<file path="src/rtl/pc_sequencer.sv">
`default_nettype none
// ============================================================================
// Module   : pc_sequencer
// Brief    : LEGv8 fetch-and-branch controller. Owns the PC and resolves
//            B/BL/CBZ/CBNZ/B.cond/BR in decode, squashing one wrong-path slot.
// Revision : 1.0
// ============================================================================
module pc_sequencer #(
  parameter logic [63:0] RESET_PC = 64'd0
) (
  input  logic        clk,
  input  logic        reset,
  input  logic        stall,
  input  logic [31:0] instr,
  input  logic [63:0] rt_value,
  input  logic [3:0]  flags,
  input  logic        flags_valid,
  output logic [63:0] pc,
  output logic        flush,
  output logic        seq_stall,
  output logic        link_we,
  output logic [63:0] link_value
);

  localparam logic [0:0] S_RUN        = 1'b0;
  localparam logic [0:0] S_WAIT_FLAGS = 1'b1;

  logic [0:0]  r_state;
  logic [0:0]  w_next_state;
  logic [63:0] r_pc;
  logic [63:0] r_pc_d;
  logic        r_id_valid;

  logic        w_is_b;
  logic        w_is_bl;
  logic        w_is_cbz;
  logic        w_is_cbnz;
  logic        w_is_bcond;
  logic        w_is_br;
  logic        w_cond_true;
  logic        w_taken;
  logic [63:0] w_off26;
  logic [63:0] w_off19;
  logic [63:0] w_target;
  logic        w_flush;
  logic        w_seq_stall;
  logic        w_link_we;

  // Decode is qualified by id_valid so a squashed slot never acts.
  assign w_is_b     = r_id_valid && (instr[31:26] == 6'b000101);
  assign w_is_bl    = r_id_valid && (instr[31:26] == 6'b100101);
  assign w_is_cbz   = r_id_valid && (instr[31:24] == 8'b10110100);
  assign w_is_cbnz  = r_id_valid && (instr[31:24] == 8'b10110101);
  assign w_is_bcond = r_id_valid && (instr[31:24] == 8'b01010100);
  assign w_is_br    = r_id_valid && (instr[31:21] == 11'b11010110000);

  assign w_off26 = {{36{instr[25]}}, instr[25:0], 2'b00};
  assign w_off19 = {{43{instr[23]}}, instr[23:5], 2'b00};

  always_comb begin
    w_cond_true = 1'b1;
    case (instr[3:0])
      4'h0:    w_cond_true =  flags[2];
      4'h1:    w_cond_true = !flags[2];
      4'h2:    w_cond_true =  flags[1];
      4'h3:    w_cond_true = !flags[1];
      4'h4:    w_cond_true =  flags[3];
      4'h5:    w_cond_true = !flags[3];
      4'h6:    w_cond_true =  flags[0];
      4'h7:    w_cond_true = !flags[0];
      4'h8:    w_cond_true =  (flags[1] && !flags[2]);
      4'h9:    w_cond_true = !(flags[1] && !flags[2]);
      4'hA:    w_cond_true =  (flags[3] == flags[0]);
      4'hB:    w_cond_true =  (flags[3] != flags[0]);
      4'hC:    w_cond_true =  (!flags[2] && (flags[3] == flags[0]));
      4'hD:    w_cond_true = !(!flags[2] && (flags[3] == flags[0]));
      default: w_cond_true = 1'b1;
    endcase
  end

  assign w_taken = w_is_b || w_is_bl || w_is_br
                || (w_is_cbz   && (rt_value == 64'd0))
                || (w_is_cbnz  && (rt_value != 64'd0))
                || (w_is_bcond && w_cond_true);

  always_comb begin
    w_target = r_pc_d + w_off26;
    if (w_is_br)
      w_target = rt_value;
    else if (w_is_cbz || w_is_cbnz || w_is_bcond)
      w_target = r_pc_d + w_off19;
  end

  // State register
  always_ff @(posedge clk or posedge reset) begin
    if (reset)
      r_state <= S_RUN;
    else
      r_state <= w_next_state;
  end

  // Next-state logic
  always_comb begin
    w_next_state = r_state;
    if (!stall) begin
      case (r_state)
        S_RUN:        if (w_is_bcond && !flags_valid) w_next_state = S_WAIT_FLAGS;
        S_WAIT_FLAGS: if (flags_valid) w_next_state = S_RUN;
        default:      w_next_state = S_RUN;
      endcase
    end
  end

  // Output logic; stall suppresses any resolution side effect.
  always_comb begin
    w_seq_stall = 1'b0;
    w_flush     = 1'b0;
    w_link_we   = 1'b0;
    case (r_state)
      S_RUN:        w_seq_stall = w_is_bcond && !flags_valid;
      S_WAIT_FLAGS: w_seq_stall = !flags_valid;
      default:      w_seq_stall = 1'b0;
    endcase
    if (!stall && !w_seq_stall) begin
      w_flush   = w_taken;
      w_link_we = w_is_bl;
    end
  end

  always_ff @(posedge clk or posedge reset) begin
    if (reset) begin
      r_pc       <= RESET_PC;
      r_pc_d     <= 64'd0;
      r_id_valid <= 1'b0;
    end else if (!stall && !w_seq_stall) begin
      if (w_taken) begin
        r_pc       <= w_target;
        r_id_valid <= 1'b0;
      end else begin
        r_pc       <= r_pc + 64'd4;
        r_pc_d     <= r_pc;
        r_id_valid <= 1'b1;
      end
    end
  end

  assign pc         = r_pc;
  assign flush      = w_flush;
  assign seq_stall  = w_seq_stall;
  assign link_we    = w_link_we;
  assign link_value = r_pc_d + 64'd4;

endmodule
`default_nettype wire
</file>
<file path="config.mk">
export PLATFORM = asap7
export DESIGN_NAME = pc_sequencer
export DESIGN_NICKNAME = d
export VERILOG_FILES = /design/src/rtl/pc_sequencer.sv
export SDC_FILE = /design/constraint.sdc
export NUM_CORES = 1
export LEC_CHECK = 0
export ABC_AREA = 1
export BUFFER_PORTS_ARGS = -buffer_cell BUFx2_ASAP7_75t_R
export CORE_MARGIN = 0.5
export CORE_UTILIZATION = 35
export CORNER = WC
export CTS_CLUSTER_DIAMETER = 25
export CTS_CLUSTER_SIZE = 16
export DETAILED_ROUTE_END_ITERATION = 10
export PLACE_DENSITY_LB_ADDON = 0.1
export SLEW_MARGIN = 25
export SYNTH_ARGS = -nofsm -noshare
export SYNTH_HDL_FRONTEND = slang
export SYNTH_SLANG_ARGS = --single-unit
</file>
<file path="constraint.sdc">
# times in ps, capacitances in fF
create_clock -name clk -period 790 [get_ports clk]
set_input_delay 79 -clock clk [delete_from_list [all_inputs] [get_ports clk]]
set_output_delay 79 -clock clk [all_outputs]
set_load 0.5 [all_outputs]
</file>
==> impl_results.md, run 1 <==
- Outcome: finished with violations
- Failing checks: negative setup slack
- RSZ-0062 raised after global routing: true
- # port buffers: 234
- Aggregate global routing overflow: 0
- Routing usage on M2: 0.335
- Startpoint type of the worst setup path: register
- Min Tclk post-route: approximately 830 ps
- Worst path cell trace: NOR2x1 -> AND2x2 -> NAND2x2 -> NOR2x1 -> NAND2x1 -> NOR2x1 -> AND3x4 -> AND3x4 -> INVx4 -> NOR2x2 -> AND2x4 -> AND3x4 -> AND4x2 -> NAND2x1 -> XOR2x2 -> BUFx3
- Worst-Skew Late Latency: 127 ps
- Sequential-to-total area share from yosys stat: 0.196
- Drt pass-1 iters: 4
- Syn_area_per_cell: about 0.11 sq um
- DRC marker count from the first detailed-route iteration: just over 300
- Setup TNS: -857 ps
- Die area: between 700 and 800 sq um
- Routing usage on M3: 0.278
- Final-report max-slew violation count: 0
- Endpoint of the worst setup timing path: link_value[63]
- Worst reg2reg path depth: 22
- Min setup slack post-route: -38.5 ps
- Number of clock sinks seen by CTS: 130
- Fill cells: between 4,000 and 5,000
- Layout Area Growth over Synthesis: 26.4%
- Count of standard-cell rows: 99
- Crit-path max cell delay: between 90 and 100 ps
- Worst path buffer plus inverter count: 2
- CP arrival: about 750 ps
- CP Max Fanout: 3
- Pin count of the biggest net entering global routing: 75
- Number of diodes: 0
- Weighted congestion at the end of routability-driven global placement: around 0.62
- GR Util All Layers: 0.137
- M4 track demand over resource: 0.0298
- Clock transition at path regs: between 20 and 25 ps
- Path class of the lowest-slack min-delay path: input pin to register
- RR Startpoint: r_id_valid
- Number of buffers created by CTS: 17
- HPWL Detailed: between 7 and 8 mm
- Portion of the clock cycle consumed by the worst path in the final layout: 1.05
- Post-synth cell types: approximately 40
- Average vias per placed instance: between 7 and 8
- Peak ir drop on the vdd network: roughly 2.2 mV
- Post-Synthesis Cell Area: 251 sq um
- Total wirelength of the detailed-routed design: 8.90 mm
- DP Worst Slack: -28.9 ps
- Final #Nets: ~3,000
- Number of cells on the critical path: 16
- Height of the die: 27.8 um
- Boundary pin count: around 240
- Data required time of the critical path: between 700 and 800 ps
- CP top delay family: simple AND/OR/NAND/NOR gates
- Number of levels the H-tree was split into: 4
- Share of layout cells above drive strength 1: 0.371
- CTS tree: done
- Remaining max-slew budget at the tightest pin: 0.301
- Instance count of the mapped netlist: roughly 2,200
- Kind of end point of the critical path: output port
- Number of setup violations in the final report: 61
- Number of max-cap violations: 0
- Setup slack, reg-to-reg: -24 ps
- DRC Markers: 0
- Capture point of the worst reg-to-reg path: pc[45]
- Power per unit of standard cell area: 4190 nW/um^2
- Wirelength per Cell: approximately 2.8 um
- Leakage: between 3000 and 4000 nW
- Register bit total from synthesis: 130
- Effective utilization at floorplan: 0.352
- Slowest cell on the critical path: DFFASRHQNx1_ASAP7_75t_R
- Busiest grt layer: M2
- Final hold violation count: 0
- Count of antenna-violating nets left after detailed routing: 0
- Cell count after placement: approximately 3,000
- Slew at the pin with the worst max-slew slack: 224 ps
- Startpoint-to-endpoint class of the critical path: register to output port
- Via count: ~23,000
- Layout Cells excl Fill: 3,122
- Root cell of the clock tree: BUFx8_ASAP7_75t_R
- Largest buffer count on any clock path: 2
- Max Clock Skew: around 17 ps
- Fmax: between 1000 and 1500 MHz
- Wire length of the first global-routing pass: 12.5 mm
- Via count of the first global-routing pass: 20,100
- CP Launch Point: r_pc_d[2]
- Die width: around 28 um
- Std-Cell Core Area: roughly 710 sq um
- Synthesis warning total: 1
[repair_timing]
item / CTS / global route
hold buffers: 6 / 3
endpoints found under the setup margin: 73 / 86
pin swaps: 63 / 128
gates resized for setup: 91 / 102
gates cloned: 2 / 3
setup buffers: 37 / 31
endpoints found under the hold margin: 5 / 14
[routing by layer]
metal	vias up	wire length, um
M1	8419	-
M2	12900	3630
M3	1325	4330
M4	187	763
M5	0	176
M6	0	0
M7	-	0
[Yosys cell counts, drive strengths merged]
master | instances | area, sq um
OAI22 | 1 | 0.146
OA21 | 107 | 10.9
XOR2 | 131 | 21.0
NOR2 | 302 | 27.1
AND3 | 70 | 6.12
AND4 | 24 | 2.45
INV | 342 | 15.2
AND2 | 83 | 7.44
DFFASRHQN | 130 | 49.3
OAI21 | 191 | 22.3
AOI22 | 20 | 2.92
AO22 | 2 | 0.262
AO221 | 2 | 0.292
AO21 | 194 | 17.0
AOI21 | 210 | 24.5
AND5 | 10 | 1.17
AO31 | 2 | 0.467
OR3 | 15 | 1.31
NOR3 | 14 | 2.25
XNOR2 | 12 | 1.97
OR4 | 13 | 1.33
OR5 | 4 | 0.467
BUF | 86 | 7.07
OR2 | 3 | 0.262
OA211 | 2 | 0.233
NAND3 | 36 | 5.77
AO32 | 1 | 0.117
TIEHI | 1 | 0.0437
NAND2 | 232 | 21.9
[placed cells by master (no fill, tap or decap), types with 5 or more instances in the layout]
cell type and n:
DFFASRHQNx1_ASAP7_75t_R 130, INVx1_ASAP7_75t_R 310, AND3x4_ASAP7_75t_R 8, NOR2x2_ASAP7_75t_R 30, INVx3_ASAP7_75t_R 5, BUFx3_ASAP7_75t_R 80
NAND3x1_ASAP7_75t_R 31, OA21x2_ASAP7_75t_R 107, NOR2x1_ASAP7_75t_R 272, INVx5_ASAP7_75t_R 5, XNOR2x2_ASAP7_75t_R 9, BUFx2_ASAP7_75t_R 422
AND4x1_ASAP7_75t_R 23, AOI21x1_ASAP7_75t_R 210, NAND3x2_ASAP7_75t_R 5, AND2x2_ASAP7_75t_R 71, CKINVDCx5p33_ASAP7_75t_R 6, NAND2x1_ASAP7_75t_R 173
BUFx6f_ASAP7_75t_R 41, BUFx5_ASAP7_75t_R 5, AND2x4_ASAP7_75t_R 12, AND3x1_ASAP7_75t_R 59, INVx2_ASAP7_75t_R 26, OR3x1_ASAP7_75t_R 15
OAI21x1_ASAP7_75t_R 191, NOR3x1_ASAP7_75t_R 13, OR4x1_ASAP7_75t_R 13, BUFx16f_ASAP7_75t_R 17, AO21x1_ASAP7_75t_R 194, TIEHIx1_ASAP7_75t_R 130
XOR2x2_ASAP7_75t_R 130, AND5x1_ASAP7_75t_R 10, NAND2x2_ASAP7_75t_R 59, AOI22x1_ASAP7_75t_R 20
[final cells by class]
class	instances	area [sq um]	area share
Timing Repair Buffer	559	46.9	0.148
Tap cell	248	7.23	0.0228
Sequential cell	130	49.3	0.155
Multi-Input combinational cell	1681	185	0.582
Inverter	342	15.6	0.0490
Clock inverter	14	2.67	0.00840
Tie cell	130	5.69	0.0179
Clock buffer	18	5.51	0.0173
[worst register-to-register path: stages (launching register included)]
cell and delay (ps):
DFFASRHQNx1_ASAP7_75t_R 106, BUFx3_ASAP7_75t_R 44, NOR2x1_ASAP7_75t_R 20, NAND2x1_ASAP7_75t_R 18
NOR2x1_ASAP7_75t_R 20, NOR2x1_ASAP7_75t_R 31, NAND2x2_ASAP7_75t_R 49, BUFx6f_ASAP7_75t_R 52
BUFx6f_ASAP7_75t_R 29, BUFx6f_ASAP7_75t_R 23, NAND2x2_ASAP7_75t_R 11, AOI21x1_ASAP7_75t_R 20
NOR2x1_ASAP7_75t_R 26, NAND2x1_ASAP7_75t_R 37, NOR2x1_ASAP7_75t_R 31, NAND2x1_ASAP7_75t_R 39
AOI21x1_ASAP7_75t_R 35, NOR2x1_ASAP7_75t_R 32, OAI21x1_ASAP7_75t_R 38, NAND2x1_ASAP7_75t_R 39
AO21x1_ASAP7_75t_R 36, AOI21x1_ASAP7_75t_R 17, OAI21x1_ASAP7_75t_R 23
[per-stage QoR]
step / hold WS, ps / util / area, sq um / power (mW)
floorplan: 71.4 / - / 257 / 0.850
global placement: 82.4 / 0.412 / 294 / 1.08
detailed placement: 83.1 / 0.412 / 294 / 1.08
CTS: 0.140 / 0.433 / 310 / 1.31
global route: 6.17 / 0.445 / 318 / 1.38
finish: 14.5 / 0.445 / 318 / 1.33
[where the power goes]
| group | leakage (nW) | switching, mW | internal [mW] |
|---|---|---|---|
| registers | 332 | 0.0558 | 0.211 |
| clock network | 144 | 0.0876 | 0.127 |
| logic | 3140 | 0.468 | 0.380 |
[kinds of logic after synthesis]
family / share of synthesized area
AOI/OAI and AO/OA: 0.315
xor gates and xnor gates: 0.0915
buffers and inverters: 0.0888
DFF: 0.196
other: 0.000174
and+or+nand+nor: 0.309
[worst min path at each step]
stage                      start      end  slack, ps  cells past startpoint
finish              rt_value[43]   pc[43]         14                      3
global route        rt_value[43]   pc[43]          6                      3
CTS                 rt_value[45]   pc[45]        0.1                      3
detailed placement       r_state  r_state         83                      1
global placement          pc[15]   pc[15]         82                      1
floorplan                  stall  r_state         71                      1
[state kept, by name, indices dropped and copies added (netlist names)]
name,flops
pc,64
r_id_valid,1
r_pc_d,64
r_state,1
Power figures use the tool's default switching activity.
==> inputs of run 2 (changes only) <==
- HOLD_SLACK_MARGIN: not set -> 2.0
- REMOVE_ABC_BUFFERS: not set -> 1
==> impl_results.md, run 2 (synthesis gave the netlist of run 1 again) <==
- Kind of end point of the critical path: output port
- CTS tree: done
- Number of setup violations in the final report: 42
- Number of levels the H-tree was split into: 4
- Total cell area at the placement stage: 296 sq um
- Number of clock sinks seen by CTS: 130
- Number of diodes: 0
- Max Clock Skew: roughly 10 ps
- Total wirelength of the detailed-routed design: 8.35 mm
- Weighted congestion at the end of routability-driven global placement: between 0.5 and 0.6
- Wire length of the first global-routing pass: approximately 12 mm
- DRC marker count from the first detailed-route iteration: between 300 and 400
- RR Startpoint: r_id_valid
- Effective utilization at floorplan: 0.352
- Largest buffer count on any clock path: 2
- Final non-filler cell area: 325 sq um
- Count of standard-cell rows: 99
- Fraction of power consumed by sequential logic: 0.195
- Power per unit of standard cell area: 4150 nW/um^2
- Worst path cell trace: NOR2x1 -> AND2x4 -> NAND2x2 -> NOR2x1 -> NAND2x1 -> NOR2x1 -> AND3x2 -> BUFx3 -> AND2x2 -> AND3x2 -> NAND2x2 -> OR3x1 -> NOR2x1 -> AO21x1 -> AND2x2 -> BUFx2
- Drt pass-1 iters: 4
- DRC Markers: 0
- Final Hold Slack: 6.12 ps
- Aggregate global routing overflow: 0
- Number of buffers created by CTS: 17
- Internal power contribution: approximately 0.74 mW
- Startpoint type of the worst setup path: register
- Root cell of the clock tree: BUFx8_ASAP7_75t_R
- CP top delay family: simple AND/OR/NAND/NOR gates
- Count of antenna-violating nets left after detailed routing: 0
- Final core area utilization: 0.455
- Layout Area Growth over Synthesis: 29.4%
- Slowest cell on the critical path: DFFASRHQNx1_ASAP7_75t_R
- # port buffers: 234
- Pin count of the biggest net entering global routing: 50
- Average vias per placed instance: 7.15
- CP Max Fanout: 5
- Leakage: 3770 nW
- Net switching power of the design: roughly 0.60 mW
- Via count of the first global-routing pass: slightly above 20,000
- CP arrival: 748 ps
- Worst-Skew Late Latency: around 120 ps
- Height of the die: between 20 and 30 um
- Peak ir drop on the vdd network: ~2 mV
- Portion of the clock cycle consumed by the worst path in the final layout: 1.05
- Capture point of the worst reg-to-reg path: pc[52]
- GR Util All Layers: 0.128
- Setup slack, reg-to-reg: -23 ps
- Crit-path max cell delay: a little under 100 ps
- Cell with the most instances on the worst path: NOR2x1_ASAP7_75t_R
- Via count: 22,700
- Setup TNS: -621 ps
- Die area: ~770 sq um
- Cell count after placement: between 3,000 and 4,000
- Min setup slack post-route: -37.4 ps
- Slew at the pin with the worst max-slew slack: 221 ps
- Failing checks: negative setup slack
- Min Tclk post-route: 827 ps
- Switching power share of the total: 0.446
- Most frequent cells in the layout: 476 x BUFx2_ASAP7_75t_R, 306 x INVx1_ASAP7_75t_R, 243 x NOR2x1_ASAP7_75t_R, 210 x AOI21x1_ASAP7_75t_R, 194 x AO21x1_ASAP7_75t_R
- Final hold violation count: 0
- Layout Cells excl Fill: roughly 3,200
- Share of layout cells above drive strength 1: 0.401
- Clock transition at path regs: 21 ps
- HPWL Detailed: just under 7 mm
- Boundary pin count: about 240
- Logic pwr share: 0.648
- Std-Cell Core Area: slightly above 700 sq um
- Die width: roughly 28 um
- Overall Power: about 1.4 mW
- Outcome: finished with violations
- Path class of the lowest-slack min-delay path: input pin to async pin
- Data required time of the critical path: a little over 700 ps
- Leading cell type in the layout, fill and taps excluded: BUFx2_ASAP7_75t_R
- Clock Power Share: 0.157
- Remaining max-slew budget at the tightest pin: 0.308
- Worst reg2reg path depth: 21
- Fmax: about 1200 MHz
- Startpoint-to-endpoint class of the critical path: register to output port
- Number of max-cap violations: 0
- RSZ-0062 raised after global routing: true
- Wirelength per Cell: ~2.6 um
- Worst path buffer plus inverter count: 2
- Final #Nets: about 3,000
- Final-report max-slew violation count: 0
- Fill cells: between 4,000 and 5,000
- DP Worst Slack: -17.3 ps
## run 2: cell count changes in the layout (fill, tap and decap cells not counted), moves of 8 or more
cell	before	now
BUFx2_ASAP7_75t_R	422	476
NOR2x2_ASAP7_75t_R	30	59
BUFx12f_ASAP7_75t_R	4	12
NOR2x1_ASAP7_75t_R	272	243
NAND2x2_ASAP7_75t_R	59	81
NAND2x1_ASAP7_75t_R	173	151
## run 2: area by class of cell
type	count	area [sq um]	share of cell area
multi-input cells	1681	187	0.577
inverters	342	15.6	0.0480
flip-flops and latches	130	49.3	0.152
clock inverters	7	0.569	0.00175
well taps	248	7.23	0.0222
clock buffers	24	6.31	0.0194
repair buffers	621	53.0	0.163
tie cells	130	5.69	0.0175
## run 2: power by group through the flow
stage          clock (mW)  sequential (mW)  combinational (mW)
2_1_floorplan           0            0.264               0.583
3_3_place_gp            0            0.265               0.813
3_5_place_dp            0            0.265               0.815
4_1_cts             0.215            0.263               0.823
5_1_grt             0.221            0.267               0.917
6_report            0.213            0.263               0.875
## run 2: repair_timing
action                                  in CTS  in global routing
resized for setup                           36                219
endpoints found under the hold margin        8                  0
hold buffers                                 9                  0
endpoints found under the setup margin      49                 73
setup buffers                               10                 92
pin swaps                                   15                222
cloned                                       0                  9
## run 2: routing by layer
layer	share of wire	wire length, um	vias to the layer above	GRT usage
M4	0.067	559	171	0.0217
M5	0.021	172	2	0.0194
M6	0.00012	1	0	0
M7	0	0	-	0
M1	-	-	8544	-
M2	0.40	3340	12900	0.306
M3	0.51	4280	1095	0.272
## run 2: worst max-delay path by stage
| stage | startpoint | endpoint | slack, ps | depth (start not counted) |
|---|---|---|---|---|
| floorplan | r_id_valid | pc[16] | -589 | 11 |
| global placement | instr[27] | pc[52] | -13 | 20 |
| detailed placement | instr[29] | pc[60] | -17 | 20 |
| CTS | r_pc_d[3] | link_value[63] | -51 | 16 |
| global route | r_pc_d[2] | link_value[63] | -67 | 16 |
| finish | r_pc_d[2] | link_value[34] | -37 | 16 |
==> inputs of run 3 (changes only) <==
==> constraint.sdc (replaced) <==
# times in ps, capacitances in fF
create_clock -name clk -period 790 [get_ports clk]
set_input_delay 118.5 -clock clk [delete_from_list [all_inputs] [get_ports clk]]
set_output_delay 118.5 -clock clk [all_outputs]
set_load 0.5 [all_outputs]
==> impl_results.md, run 3 (synthesis gave the netlist of run 1 again) <==
- Startpoint type of the worst setup path: register
- Clock transition at path regs: ~19 ps
- Final #Nets: about 3,000
- Kind of end point of the critical path: output port
- Worst reg2reg path depth: 20
- Leading cell type in the layout, fill and taps excluded: BUFx2_ASAP7_75t_R
- Final-report max-slew violation count: 0
- Portion of the clock cycle consumed by the worst path in the final layout: 1.09
- Worst-Skew Late Latency: between 100 and 150 ps
- Pin count of the biggest net entering global routing: 68
- Worst path buffer plus inverter count: 2
- Wire length of the first global-routing pass: 12.2 mm
- Std-Cell Core Area: just over 700 sq um
- Die width: 27.8 um
- Startpoint-to-endpoint class of the critical path: register to output port
- Number of buffers created by CTS: 17
- Number of diodes: 0
- Number of levels the H-tree was split into: 4
- Fmax: 1160 MHz
- Min-Delay Endpoint: r_state
- Count of antenna-violating nets left after detailed routing: 0
- Count of standard-cell rows: between 90 and 100
- Wirelength per Cell: ~2.6 um
- Path class of the lowest-slack min-delay path: input pin to register
- Crit-path max cell delay: ~95 ps
- Number of setup violations in the final report: 58
- Capture point of the worst reg-to-reg path: pc[57]
- Switching power share of the total: 0.445
- Peak ir drop on the vdd network: between 1.5 and 2 mV
- Number of clock sinks seen by CTS: 130
- Largest buffer count on any clock path: 2
- Clock Power Share: 0.158
- Hold path startpoint: stall
- Die area: 773 sq um
- Hold buffers post-CTS: 0
- CP arrival: approximately 740 ps
- Register Area: 49.3 sq um
- Leakage: approximately 3900 nW
- DP Worst Slack: -57.3 ps
- # port buffers: roughly 230
- Net switching power of the design: around 0.6 mW
- Failing checks: negative setup slack
- Drt pass-1 iters: 4
- Worst path cell trace: NOR2x1 -> AND2x2 -> NAND2x2 -> NOR2x1 -> NAND2x1 -> NOR2x1 -> AND3x4 -> AND3x4 -> INVx4 -> NOR2x2 -> AND2x4 -> AND3x4 -> AND4x2 -> NAND2x1 -> XOR2x2 -> BUFx3
- Internal power contribution: around 0.76 mW
- CP Max Fanout: 3
- Fill cells: 4,098
- Min Tclk post-route: between 800 and 900 ps
- HPWL Detailed: around 7.0 mm
- Root cell of the clock tree: BUFx8_ASAP7_75t_R
- Multi-input combinational cell area: 189 sq um
- DRC marker count from the first detailed-route iteration: between 200 and 300
- Via count: approximately 23,000
- Weighted congestion at the end of routability-driven global placement: approximately 0.62
- Data required time of the critical path: around 670 ps
- GR Util All Layers: 0.131
- Logic pwr share: 0.653
- CTS tree: done
- Min setup slack post-route: -69.9 ps
- Setup slack, reg-to-reg: -12 ps
- RR Startpoint: r_id_valid
- Most frequent cells in the layout: 498 x BUFx2_ASAP7_75t_R, 301 x INVx1_ASAP7_75t_R, 243 x NOR2x1_ASAP7_75t_R, 210 x AOI21x1_ASAP7_75t_R, 193 x AO21x1_ASAP7_75t_R
- Final core area utilization: 0.464
- Remaining max-slew budget at the tightest pin: 0.430
- Share of layout cells above drive strength 1: 0.421
- Aggregate global routing overflow: 0
- Via count of the first global-routing pass: between 20,000 and 25,000
- DRC Markers: 0
- Boundary pin count: ~240
- Slowest cell on the critical path: DFFASRHQNx1_ASAP7_75t_R
- Depth of the worst hold-timing path: 2
- RSZ-0062 raised after global routing: true
- Effective utilization at floorplan: 0.352
- Fraction of power consumed by sequential logic: 0.188
- Layout Area Growth over Synthesis: 32.0%
- Slew at the pin with the worst max-slew slack: 183 ps
- Outcome: finished with violations
- Height of the die: between 20 and 30 um
- Max Clock Skew: 9.49 ps
- Power per unit of standard cell area: between 4000 and 5000 nW/um^2
- Final hold violation count: 0
- CP top delay family: simple AND/OR/NAND/NOR gates
- Total wirelength of the detailed-routed design: about 8.5 mm
- Average vias per placed instance: slightly above 7
- Number of max-cap violations: 0
==> run 3: cell count changes in the layout (fill, tap and decap cells not counted), moves of 3 or more <==
cell and change:
BUFx2_ASAP7_75t_R +22, BUFx3_ASAP7_75t_R +17, NAND2x1_ASAP7_75t_R -15, NAND2x2_ASAP7_75t_R +15, BUFx6f_ASAP7_75t_R +6, BUFx8_ASAP7_75t_R +5
INVx1_ASAP7_75t_R -5, AND3x4_ASAP7_75t_R +4, BUFx4f_ASAP7_75t_R +4, AND2x2_ASAP7_75t_R -3, AND2x4_ASAP7_75t_R +3, INVx2_ASAP7_75t_R +3
==> run 3: worst max path at each step <==
stage / endpoint / startpoint / slack [ps] / depth (start not counted)
final: link_value[63] / r_pc_d[3] / -70 / 16
after global routing: link_value[63] / r_pc_d[2] / -92 / 16
after CTS: link_value[63] / r_pc_d[3] / -76 / 16
after detailed placement: pc[45] / instr[29] / -57 / 19
after global placement: pc[45] / instr[29] / -52 / 19
after floorplan: pc[16] / r_id_valid / -589 / 11
==> run 3: final cells by class <==
type / count / share of cell area
multi-input combinational: 1681 / 0.571
timing repair buffer: 671 / 0.172
sequential: 130 / 0.149
inverter: 342 / 0.0474
tap: 248 / 0.0218
clock buffer: 25 / 0.0197
tie: 130 / 0.0171
clock inverter: 7 / 0.00167
==> run 3: timing repair <==
item	4_1_cts	5_1_grt
pin swaps	67	204
gates resized for setup	136	199
setup buffers	36	60
endpoints found under the setup margin	70	96
cloned	3	6
==> run 3: layer usage <==
metal | vias to the layer above | global-route usage | wire length (um)
M7 | - | 0 | 0
M6 | 0 | 0 | 0
M5 | 0 | 0.0181 | 148
M4 | 174 | 0.0239 | 626
M3 | 1154 | 0.279 | 4390
M2 | 13000 | 0.310 | 3350
M1 | 8641 | - | -
==> run 3: stage by stage <==
step / std cells / cell area, sq um / hold WS (ps) / power, mW / setup TNS [ps]
final: 3234 / 332 / 14.4 / 1.37 / -1867
after global routing: 3234 / 332 / 7.02 / 1.42 / -3581
after CTS: 3169 / 317 / 6.22 / 1.33 / -1985
after detailed placement: 3099 / 302 / 82.9 / 1.09 / -1785
after floorplan: 2283 / 250 / 78.2 / 0.847 / -50288
after global placement: 3099 / 302 / 81.3 / 1.09 / -1588
==> run 3: power groups by stage <==
stage               registers [mW]  logic [mW]  clock network, mW
finish                       0.258       0.895              0.217
global route                 0.261       0.937              0.226
detailed placement           0.259       0.832                  0
global placement             0.260       0.829                  0
floorplan                    0.264       0.583                  0
CTS                          0.258       0.855              0.220
